## config.mk

```make
export PLATFORM = ihp-sg13g2
export DESIGN_NAME = mult_control_flat
export DESIGN_NICKNAME = d
export VERILOG_FILES = /design/src/rtl/mult_control_if.sv /design/src/rtl/mult_control.sv /design/src/flat_wrapper.sv
export SDC_FILE = /design/constraint.sdc
export NUM_CORES = 1
export LEC_CHECK = 0
export ABC_AREA = 1
export BUFFER_PORTS_ARGS = -buffer_cell sg13g2_buf_2
export CAP_MARGIN = 0
export CORE_AREA = 22 22 85 88
export DETAILED_ROUTE_END_ITERATION = 10
export DIE_AREA = 0 0 107 110
export MAX_ROUTING_LAYER = Metal4
export PLACE_DENSITY = 0.5
export RECOVER_POWER = 25
export SLEW_MARGIN = 20
export SYNTH_ARGS = -nofsm -noshare
export SYNTH_HDL_FRONTEND = slang
export SYNTH_SLANG_ARGS = --single-unit
```

## constraint.sdc

```tcl
create_clock -name clk -period 1 [get_ports clk]
set_input_delay 0.05 -clock clk [delete_from_list [all_inputs] [get_ports clk]]
set_output_delay 0.05 -clock clk [all_outputs]
set_load 0.05 [all_outputs]
```

## src/rtl/mult_control_if.sv

```systemverilog
// rtl/mult_control_if.sv - handshake bundle between the shift-add multiplier controller and its datapath
interface mult_control_if #(
    parameter int WIDTH = 32
);
    localparam int IW = $clog2(WIDTH) + 1;

    logic          run;
    logic          lsb;
    logic          w_ctrl;
    logic          addu_ctrl;
    logic          srl_ctrl;
    logic          ready;
    logic [IW-1:0] iter;

    // Datapath / requester side
    modport master (
        output run,
        output lsb,
        input  w_ctrl,
        input  addu_ctrl,
        input  srl_ctrl,
        input  ready,
        input  iter
    );

    // Controller side
    modport slave (
        input  run,
        input  lsb,
        output w_ctrl,
        output addu_ctrl,
        output srl_ctrl,
        output ready,
        output iter
    );
endinterface

```

## src/rtl/mult_control.sv

```systemverilog
// rtl/mult_control.sv - sequencing FSM for a one-bit-per-cycle shift-add multiplier
module mult_control #(
    parameter int WIDTH = 32
) (
    input  logic          clk,
    input  logic          reset,
    mult_control_if.slave bus
);
    localparam int IW = $clog2(WIDTH) + 1;

    localparam logic [1:0] IDLE = 2'd0;
    localparam logic [1:0] LOAD = 2'd1;
    localparam logic [1:0] CALC = 2'd2;
    localparam logic [1:0] DONE = 2'd3;

    // Last CALC iteration index and the saturation value of the counter
    localparam logic [IW-1:0] ITER_LAST = IW'(WIDTH - 1);
    localparam logic [IW-1:0] ITER_MAX  = IW'(WIDTH);

    logic [1:0]    state_q;
    logic [IW-1:0] iter_q;

    // State and iteration counter; reset wins over every transition
    always_ff @(posedge clk) begin
        if (reset) begin
            state_q <= IDLE;
            iter_q  <= '0;
        end else begin
            case (state_q)
                IDLE: begin
                    // iter keeps the count of the previous operation
                    if (bus.run) begin
                        state_q <= LOAD;
                    end
                end
                LOAD: begin
                    iter_q  <= '0;
                    state_q <= CALC;
                end
                CALC: begin
                    if (iter_q != ITER_MAX) begin
                        iter_q <= iter_q + IW'(1);
                    end
                    if (iter_q == ITER_LAST) begin
                        state_q <= DONE;
                    end
                end
                DONE: begin
                    state_q <= IDLE;
                end
                default: begin
                    state_q <= IDLE;
                end
            endcase
        end
    end

    // Moore strobes come straight from the state register; the add strobe
    // follows the current multiplier bit so add and shift share one edge
    always_comb begin
        bus.w_ctrl    = (state_q == LOAD);
        bus.srl_ctrl  = (state_q == CALC);
        bus.ready     = (state_q == DONE);
        bus.addu_ctrl = (state_q == CALC) & bus.lsb;
        bus.iter      = iter_q;
    end
endmodule

```

## src/flat_wrapper.sv

```systemverilog
// flat-port wrapper written by rule: the top's interface ports become plain ports
module mult_control_flat 
#(
    parameter int WIDTH = 32
)
  (clk, reset, bus_run, bus_lsb, bus_w_ctrl, bus_addu_ctrl, bus_srl_ctrl, bus_ready, bus_iter);
  mult_control_if #(.WIDTH(WIDTH)) bus_i ();
  input  logic clk;
  input  logic reset;
  input wire logic [$bits(bus_i.run)-1:0] bus_run;
  input wire logic [$bits(bus_i.lsb)-1:0] bus_lsb;
  output wire logic [$bits(bus_i.w_ctrl)-1:0] bus_w_ctrl;
  output wire logic [$bits(bus_i.addu_ctrl)-1:0] bus_addu_ctrl;
  output wire logic [$bits(bus_i.srl_ctrl)-1:0] bus_srl_ctrl;
  output wire logic [$bits(bus_i.ready)-1:0] bus_ready;
  output wire logic [$bits(bus_i.iter)-1:0] bus_iter;
  assign bus_i.run = bus_run;
  assign bus_i.lsb = bus_lsb;
  assign bus_w_ctrl = bus_i.w_ctrl;
  assign bus_addu_ctrl = bus_i.addu_ctrl;
  assign bus_srl_ctrl = bus_i.srl_ctrl;
  assign bus_ready = bus_i.ready;
  assign bus_iter = bus_i.iter;
  mult_control #(.WIDTH(WIDTH)) u_core (.clk(clk), .reset(reset), .bus(bus_i));
endmodule
```

==> impl_metrics.py, run 1 <==
metrics = {
    "run_status": {
        "status": "finished, final reports clean",
    },
    "detailed_routing": {
        "wirelength_mm": 1.55,
        "drt_iter0_markers": 24,
        "metal3_length_um": 546,
        "wl_metal4_um": 0,
        "wl_metal2_um": 999,
        "drc": 0,
        "dr_total_vias": 402,
        "avgViaCountPerCell": 4.79,
        "drt_first_pass_iters": 2,
        "ant_nets": 0,
        "wl_per_cell_um": 18.4,
    },
    "clock_network": {
        "clk_path_buf_depth": 2,
        "cts_root_buf": "buf_2",
        "post-cts-setup-buffers": 0,
        "cts_tree": "built",
        "path_clk_slew_ns": 0.05,
        "clock-sinks": 8,
        "numCtsBuffers": 3,
        "cts-htree-levels": 1,
        "clk_latency_ns": 0.16,
        "postCtsHoldBufs": 0,
        "post_cts_resized": 0,
    },
    "global_routing": {
        "busiest_layer": "Metal2",
        "grt_pass1_wl_mm": 2.58,
        "grt_pass1_vias": 430,
        "grt.total_usage_pct": 3.00,
        "grt_remaining_overflow": 0,
        "gr-usage-metal2_pct": 6.37,
        "metal3_usage_pct": 2.71,
        "antenna_found_initial": 0,
        "use_metal4_pct": 0,
        "grt_max_degree": 7,
    },
    "finish": {
        "areaGrowthSynthToFinish_pct": 24.3,
        "antenna_cells": 0,
        "final_cells": 84,
        "drive_above_1_share_pct": 22.6,
        "fillCellCount": 309,
        "layout.nets": 90,
    },
    "synth": {
        "netlist.area_leader.share_pct": 48.5,
        "synth.most_common_cell": "nand2_1",
        "yosys-top-cells-count": "nand2_1 (14), dfrbpq_1 (8), nor2_1 (8)",
        "yosysWarnings": 1,
        "synth_top_area_cell": "dfrbpq_1",
        "syn_area_um2": 807,
        "ys_ff_latch": 8,
        "syn_avg_cell_area_um2": 13.5,
        "synth_ff_type": "dfrbpq_1",
        "ys_types": 15,
        "yosysSeqAreaShare_pct": 48.5,
        "synth_cells": 60,
        "yosys-top-cells-area": "dfrbpq_1 (49%), nand2_1 (13%), a21oi_1 (7.9%)",
    },
    "die": {
        "start_util_pct": 20.0,
        "die-height_um": 110,
        "dieArea_um2": 11800,
        "fp-row-count": 17,
        "core_um2": 4040,
        "tap_cells": 0,
        "ios": 14,
        "die_x_um": 107,
    },
    "placed_design": {
        "dp_cells": 81,
        "globalplace.congestion": 0.553,
        "dpl.hpwl_mm": 1.28,
        "numPortBuffers": 13,
    },
    "power_and_ir_drop": {
        "switching_share_pct": 18.9,
        "combPwrFrac_pct": 10.5,
        "p_leak_uw": 0.187,
        "p_switching_uw": 121,
        "p_seq_share_pct": 69.2,
        "p_int_uw": 519,
        "pwr-share-clk_pct": 20.3,
        "irDropWorstVdd_mv": 1.93,
        "p_per_area_nw_per_um2": 638,
    },
    "timing": {
        "tightest_slew_ns": 0.225,
        "drv_fanout": 0,
        "report.final.slew_viol_count": 0,
        "hold_viol": 0,
        "grt_setup_unrepaired": "no",
        "fin_skew_ns": 0.00434,
        "timing.fmax_ghz": 1.10,
        "slew_headroom_pct": 91.0,
        "final-setup-viol-count": 0,
        "post-route-min-period_ns": 0.910,
        "finalCritPeriodShare_pct": 91.0,
        "tns_ns": 0,
    },
    "worst_setup_path": {
        "r2r_start": "u_core.state_q[0]$_SDFFE_PP0P_",
        "rrSetupSlack_ns": 0.09,
        "critPathMaxFanout": 6,
        "worst_ep_required_time_ns": 1.04,
        "crit_arrival_ns": 0.95,
        "cp-end-kind": "register",
        "cp-startpoint": "u_core.state_q[0]$_SDFFE_PP0P_",
        "cp-start-kind": "register",
        "worst-setup-path-type": "reg2reg",
    },
    "worst_hold_path": {
        "hold_path.startpoint": "reset",
        "worstHoldPathType": "in2reg",
    },
    "run": {
        "drv_cap": 0,
    },
}
==> cells by family after synthesis <==
family                 count (synthesis)  share of synthesized area [%]
AND/OR/NAND/NOR                       35                           36.0
buffers and inverters                  9                           6.74
flip-flops                             8                           48.5
AO/OA/AOI/OAI                          7                           7.87
other                                  1                          0.899
==> cell usage in the layout (no fill, tap or decap), types with 2 or more instances in the layout <==
master,count
buf_1,5
tiehi,8
inv_2,3
nor2b_2,2
nand2_1,14
nor2b_1,3
a21oi_1,7
nor3_1,3
inv_1,6
nor2_1,8
buf_2,12
dfrbpq_1,8
==> power groups by stage <==
| stage | clock, uW | sequential (uW) | combinational (uW) |
|---|---|---|---|
| finish | 130 | 443 | 67.0 |
| global route | 150 | 443 | 75.9 |
| CTS | 138 | 443 | 67.0 |
| detailed placement | 0 | 450 | 66.9 |
| global placement | 0 | 450 | 67.0 |
| floorplan | 0 | 451 | 45.5 |
==> flip-flops by register name (all words and copies together) (netlist names) <==
register,cells
u_core.bus.iter,6
u_core.state_q,2
==> area by class of cell <==
type	count	area (um^2)	share of cell area, %
multi-input cells	42	354	35.3
tie cells	8	58.1	5.79
repair buffers	14	118	11.8
flip-flops and latches	8	392	39.1
inverters	9	54.4	5.42
clock buffers	3	27.2	2.71
==> layer usage <==
| layer | up-vias | part of all wire (%) |
|---|---|---|
| Metal1 | 233 | - |
| Metal2 | 169 | 65 |
| Metal3 | 0 | 35 |
| Metal4 | 0 | 0 |
| Metal5 | - | 0 |
==> per-stage QoR <==
step | total power (uW) | instance area [um^2] | hold slack (ns) | util [%] | worst slack (ns)
CTS | 647 | 1010 | 0.0446 | 25.0 | 0.0935
floorplan | 496 | 858 | 0.103 | - | 0.0467
global placement | 517 | 983 | 0.220 | 24.3 | 0.120
global route | 669 | 1000 | 0.0537 | 24.8 | 0.00533
finish | 640 | 1000 | 0.0511 | 24.8 | 0.0903
detailed placement | 517 | 983 | 0.218 | 24.3 | 0.107
==> final timing paths <==
kind,to,depth (start not counted)
worst max-delay path,u_core.bus.iter[4]$_SDFFE_PP0P_,8
worst min-delay path,u_core.state_q[1]$_SDFFE_PP0P_,2
worst max register to register,u_core.bus.iter[4]$_SDFFE_PP0P_,8
worst min register to register,u_core.bus.iter[5]$_SDFFE_PP0P_,2
==> critical path: stages (launching register included) <==
cell and delay (ns):
dfrbpq_1 0.21, inv_2 0.04, nand2_2 0.09, nand2_1 0.06, nor2b_2 0.17, inv_2 0.07, nor2b_2 0.06, nor2_1 0.05
nor2_2 0.04
(Power assumes the default switching activity.)
==> run 2: changes to the inputs <==
==> constraint.sdc (replaced) <==
create_clock -name clk -period 0.98 [get_ports clk]
set_input_delay 0.049 -clock clk [delete_from_list [all_inputs] [get_ports clk]]
set_output_delay 0.049 -clock clk [all_outputs]
set_load 0.05 [all_outputs]
==> impl_metrics.py, run 2 (synthesized netlist as in run 1, its figures left out) <==
metrics = {
    "run_status": {
        "status": "finished, final reports clean",
    },
    "placed_design": {
        "dpl-instance-area_um2": 983,
        "dp_cells": 81,
        "numPortBuffers": 13,
        "dpl.hpwl_mm": 1.28,
        "globalplace.congestion": 0.553,
    },
    "timing": {
        "finalCritPeriodShare_pct": 91.4,
        "tns_ns": 0,
        "hold_ws_ns": 0.0501,
        "final-setup-viol-count": 0,
        "grt_setup_unrepaired": "no",
        "slew_headroom_pct": 91.0,
        "fin_skew_ns": 0.00433,
        "timing.fmax_ghz": 1.12,
        "report.final.slew_viol_count": 0,
        "hold_viol": 0,
        "drv_fanout": 0,
        "post-route-min-period_ns": 0.895,
        "tightest_slew_ns": 0.225,
    },
    "finish": {
        "final_cells": 84,
        "fillCellCount": 309,
        "drive_above_1_share_pct": 23.8,
        "areaGrowthSynthToFinish_pct": 24.5,
        "final_cell_mix": "nand2_1 (14), buf_2 (12), nor2_1 (8), tiehi (8)",
        "largest_reg_flops": 6,
        "layout_commonest_cell": "nand2_1",
        "antenna_cells": 0,
        "final_cell_area_um2": 1010,
        "layout.nets": 90,
    },
    "worst_setup_path": {
        "worst_ep_required_time_ns": 1.02,
        "worst-setup-path-type": "reg2reg",
        "cp-end-kind": "register",
        "cp-start-kind": "register",
        "crit_arrival_ns": 0.94,
        "critPathMaxFanout": 6,
        "cp-startpoint": "u_core.state_q[1]$_SDFFE_PP0P_",
        "r2r_start": "u_core.state_q[1]$_SDFFE_PP0P_",
    },
    "detailed_routing": {
        "drc": 0,
        "ant_nets": 0,
        "drt_iter0_markers": 24,
        "avgViaCountPerCell": 4.77,
        "dr_total_vias": 401,
        "wirelength_mm": 1.55,
        "drt_first_pass_iters": 2,
        "wl_per_cell_um": 18.4,
    },
    "clock_network": {
        "clk_path_buf_depth": 2,
        "numCtsBuffers": 3,
        "post-cts-setup-buffers": 0,
        "path_clk_slew_ns": 0.05,
        "postCtsHoldBufs": 0,
        "clock-sinks": 8,
        "cts_root_buf": "buf_2",
        "post_cts_resized": 0,
        "cts-htree-levels": 1,
        "cts_tree": "built",
        "clk_latency_ns": 0.16,
    },
    "die": {
        "die_x_um": 107,
        "start_util_pct": 20.0,
        "core_um2": 4040,
        "fp-row-count": 17,
        "ios": 14,
        "tap_cells": 0,
        "die-height_um": 110,
        "dieArea_um2": 11800,
    },
    "global_routing": {
        "grt.total_usage_pct": 3.00,
        "grt_max_degree": 7,
        "grt_pass1_wl_mm": 2.58,
        "grt_pass1_vias": 430,
        "grt_remaining_overflow": 0,
        "antenna_found_initial": 0,
    },
    "power_and_ir_drop": {
        "p_leak_uw": 0.187,
        "irDropWorstVdd_mv": 1.98,
        "finalPower_uw": 654,
        "p_per_area_nw_per_um2": 651,
    },
    "worst_hold_path": {
        "hold_path.startpoint": "reset",
        "worstHoldPathType": "in2reg",
    },
    "run": {
        "drv_cap": 0,
    },
}
[run 2: cell count changes in the layout (fill, tap and decap cells not counted)]
cell and delta:
dfrbpq_1 -1, dfrbpq_2 +1
[run 2: worst paths after layout]
path | cells after the start | slack, ns | to
hold / removal | 2 | 0.05 | u_core.state_q[1]$_SDFFE_PP0P_
setup reg to reg | 7 | 0.08 | u_core.bus.iter[4]$_SDFFE_PP0P_
hold reg to reg | 2 | 0.32 | u_core.bus.iter[5]$_SDFFE_PP0P_
setup / recovery | 7 | 0.08 | u_core.bus.iter[4]$_SDFFE_PP0P_
[run 2: layer usage]
metal | wire length, um | GRT usage (%) | share of wire, % | vias to the layer above
Metal1 | - | - | - | 233
Metal4 | 0 | 0 | 0 | 0
Metal5 | 0 | - | 0 | -
Metal3 | 544 | 2.71 | 35 | 0
Metal2 | 1000 | 6.37 | 65 | 168
[run 2: worst max-delay path, stage by stage, from the launching register on]
cell and delay [ns]:
dfrbpq_1 0.22, nand2_2 0.11, nand2_1 0.06, nor2b_2 0.17, inv_2 0.07, nor2b_2 0.06, nor2_1 0.05, nor2_2 0.04
[run 2: final cells by class]
class	count	area (um^2)	area share [%]
Clock buffer	3	27.2	2.71
Sequential cell	8	394	39.2
Timing Repair Buffer	14	118	11.7
Multi-Input combinational cell	42	354	35.2
Tie cell	8	58.1	5.78
Inverter	9	54.4	5.42
[run 2: power by group]
| part | internal [uW] | switching (uW) |
|---|---|---|
| logic | 21.5 | 46.9 |
| clock network | 60.6 | 72.0 |
| registers | 449 | 4.35 |
[run 2: stage by stage]
step,utilization [%],setup WS (ns)
after floorplan,-,0.0267
after global routing,24.9,0.00618
after CTS,25.0,0.0735
after global placement,24.3,0.100
after detailed placement,24.3,0.0872
final,24.9,0.0846
==> run 3: changes to the inputs <==
--- a/config.mk
+++ b/config.mk
@@ -12,7 +12,7 @@
 export DETAILED_ROUTE_END_ITERATION = 10
 export DIE_AREA = 0 0 107 110
 export MAX_ROUTING_LAYER = Metal4
-export PLACE_DENSITY = 0.5
+export PLACE_DENSITY_LB_ADDON = 0.25
 export RECOVER_POWER = 25
 export SLEW_MARGIN = 20
 export SYNTH_ARGS = -nofsm -noshare
==> constraint.sdc (replaced) <==
create_clock -name clk -period 0.95 [get_ports clk]
set_input_delay 0.0475 -clock clk [delete_from_list [all_inputs] [get_ports clk]]
set_output_delay 0.0475 -clock clk [all_outputs]
set_load 0.05 [all_outputs]
==> impl_metrics.py, run 3 (synthesized netlist as in run 1, its figures left out) <==
metrics = {
    "global_routing": {
        "grt_max_degree": 7,
        "grt_pass1_wl_mm": 2.58,
        "grt.total_usage_pct": 2.92,
        "busiest_layer": "Metal2",
        "metal3_usage_pct": 2.74,
        "grt_remaining_overflow": 0,
        "grt_pass1_vias": 423,
        "antenna_found_initial": 0,
        "gr-usage-metal2_pct": 6.09,
        "use_metal4_pct": 0,
    },
    "finish": {
        "antenna_cells": 0,
        "layout_commonest_cell": "nand2_1",
        "areaGrowthSynthToFinish_pct": 28.1,
        "layout.nets": 92,
        "fillCellCount": 300,
        "regArea_um2": 397,
        "final_cell_area_um2": 1030,
        "final_cell_mix": "nand2_1 (13), buf_2 (12), nor2_1 (8), buf_1 (8), tiehi (8)",
        "fin_util_pct": 25.6,
        "largest_reg_flops": 6,
        "multiInputGateArea_um2": 357,
        "drive_above_1_share_pct": 26.4,
    },
    "worst_setup_path": {
        "rrSetupSlack_ns": 0.08,
        "r2r_cells": 8,
        "critPathMaxFanout": 5,
        "crit_path_end": "u_core.bus.iter[4]$_SDFFE_PP0P_",
        "worst-setup-path-type": "reg2reg",
        "cp-start-kind": "register",
        "r2r_end": "u_core.bus.iter[4]$_SDFFE_PP0P_",
        "crit_arrival_ns": 0.91,
        "r2r_start": "u_core.state_q[0]$_SDFFE_PP0P_",
        "worst_ep_required_time_ns": 0.99,
        "cp-startpoint": "u_core.state_q[0]$_SDFFE_PP0P_",
        "cp-end-kind": "register",
    },
    "clock_network": {
        "numCtsBuffers": 3,
        "clk_path_buf_depth": 2,
        "cts-htree-levels": 1,
        "cts_tree": "built",
        "path_clk_slew_ns": 0.05,
        "clk_latency_ns": 0.16,
        "cts_root_buf": "buf_2",
        "clock-sinks": 8,
    },
    "power_and_ir_drop": {
        "switching_share_pct": 18.7,
        "p_seq_share_pct": 67.7,
        "pwr-share-clk_pct": 21.6,
        "p_switching_uw": 129,
        "irDropWorstVdd_mv": 3.73,
        "p_per_area_nw_per_um2": 669,
        "p_leak_uw": 0.187,
        "combPwrFrac_pct": 10.7,
        "p_int_uw": 562,
    },
    "timing": {
        "slew_headroom_pct": 90.8,
        "hold_ws_ns": 0.0554,
        "post-route-min-period_ns": 0.870,
        "hold_viol": 0,
        "fin_skew_ns": 0.00560,
        "tns_ns": 0,
        "timing.fmax_ghz": 1.15,
        "worst_slack_ns": 0.0801,
        "drv_fanout": 0,
        "final-setup-viol-count": 0,
        "finalCritPeriodShare_pct": 91.6,
        "tightest_slew_ns": 0.230,
        "report.final.slew_viol_count": 0,
    },
    "die": {
        "tap_cells": 0,
        "dieArea_um2": 11800,
        "ios": 14,
        "core_um2": 4040,
        "die-height_um": 110,
        "fp-row-count": 17,
        "die_x_um": 107,
        "start_util_pct": 20.0,
    },
    "detailed_routing": {
        "drt_iter0_markers": 18,
        "drc": 0,
        "wl_per_cell_um": 18.2,
        "dr_total_vias": 410,
        "ant_nets": 0,
        "avgViaCountPerCell": 4.71,
        "wirelength_mm": 1.58,
        "drt_first_pass_iters": 3,
    },
    "run_status": {
        "status": "finished, final reports clean",
    },
    "placed_design": {
        "dpl.hpwl_mm": 1.33,
        "dpl-instance-area_um2": 985,
        "preCtsSetupSlack_ns": 0.0706,
        "numPortBuffers": 13,
        "globalplace.congestion": 0.553,
    },
    "worst_hold_path": {
        "worstHoldPathType": "in2reg",
    },
    "run": {
        "drv_cap": 0,
    },
}
==> run 3: changes by cell type in the layout (fill, tap and decap cells not counted), sizes merged <==
cell | before | now
buf | 17 | 20
==> run 3: power groups by stage <==
stage	clock network, uW	logic (uW)	registers, uW
floorplan	0	47.9	475
global placement	0	71.7	474
detailed placement	0	71.8	474
CTS	160	72.0	466
global route	175	82.5	468
finish	149	73.8	468
==> run 3: area by class of cell <==
cell class              count  share of cell area [%]
tie cells                   8                    5.61
repair buffers             16                    12.8
inverters                   9                    5.26
multi-input cells          42                    34.6
flip-flops and latches      8                    38.4
clock buffers               4                    3.33
==> run 3: metrics by stage <==
stage | power [uW] | std cells
global placement | 545 | 81
detailed placement | 545 | 81
CTS | 698 | 85
floorplan | 523 | 67
global route | 725 | 87
finish | 692 | 87
==> run 3: worst max-delay path, cell delays in order, from the launching register on <==
cell      delay (ns)
dfrbpq_2        0.21
inv_2           0.04
nand2_2         0.07
nand2_1         0.05
nor2b_2         0.17
inv_2           0.07
nor2b_2         0.06
nor2_1          0.05
nor2_2          0.04
==> run 3: per-layer routing <==
layer   routed length [um]  share of wire (%)
Metal4                  44                2.8
Metal5                   0                  0
Metal2                 934                 59
Metal3                 600                 38
==> run 3: worst min-delay path by stage <==
| stage | slack, ns | cells after the start | startpoint | to |
|---|---|---|---|---|
| final | 0.06 | 2 | reset | u_core.state_q[0]$_SDFFE_PP0P_ |
| after CTS | 0.05 | 2 | reset | u_core.state_q[0]$_SDFFE_PP0P_ |
| after floorplan | 0.10 | 1 | reset | u_core.bus.iter[0]$_SDFFE_PP0P_ |
| after global routing | 0.04 | 2 | reset | u_core.state_q[0]$_SDFFE_PP0P_ |
| after global placement | 0.22 | 2 | reset | u_core.state_q[0]$_SDFFE_PP0P_ |
| after detailed placement | 0.23 | 2 | reset | u_core.state_q[0]$_SDFFE_PP0P_ |
==> run 3: repair_timing <==
item                       in CTS  in global routing
setup buffers                   0                  2
setup endpoints to repair       0                  3
resized for setup               0                  3
hold buffers                    0                  0
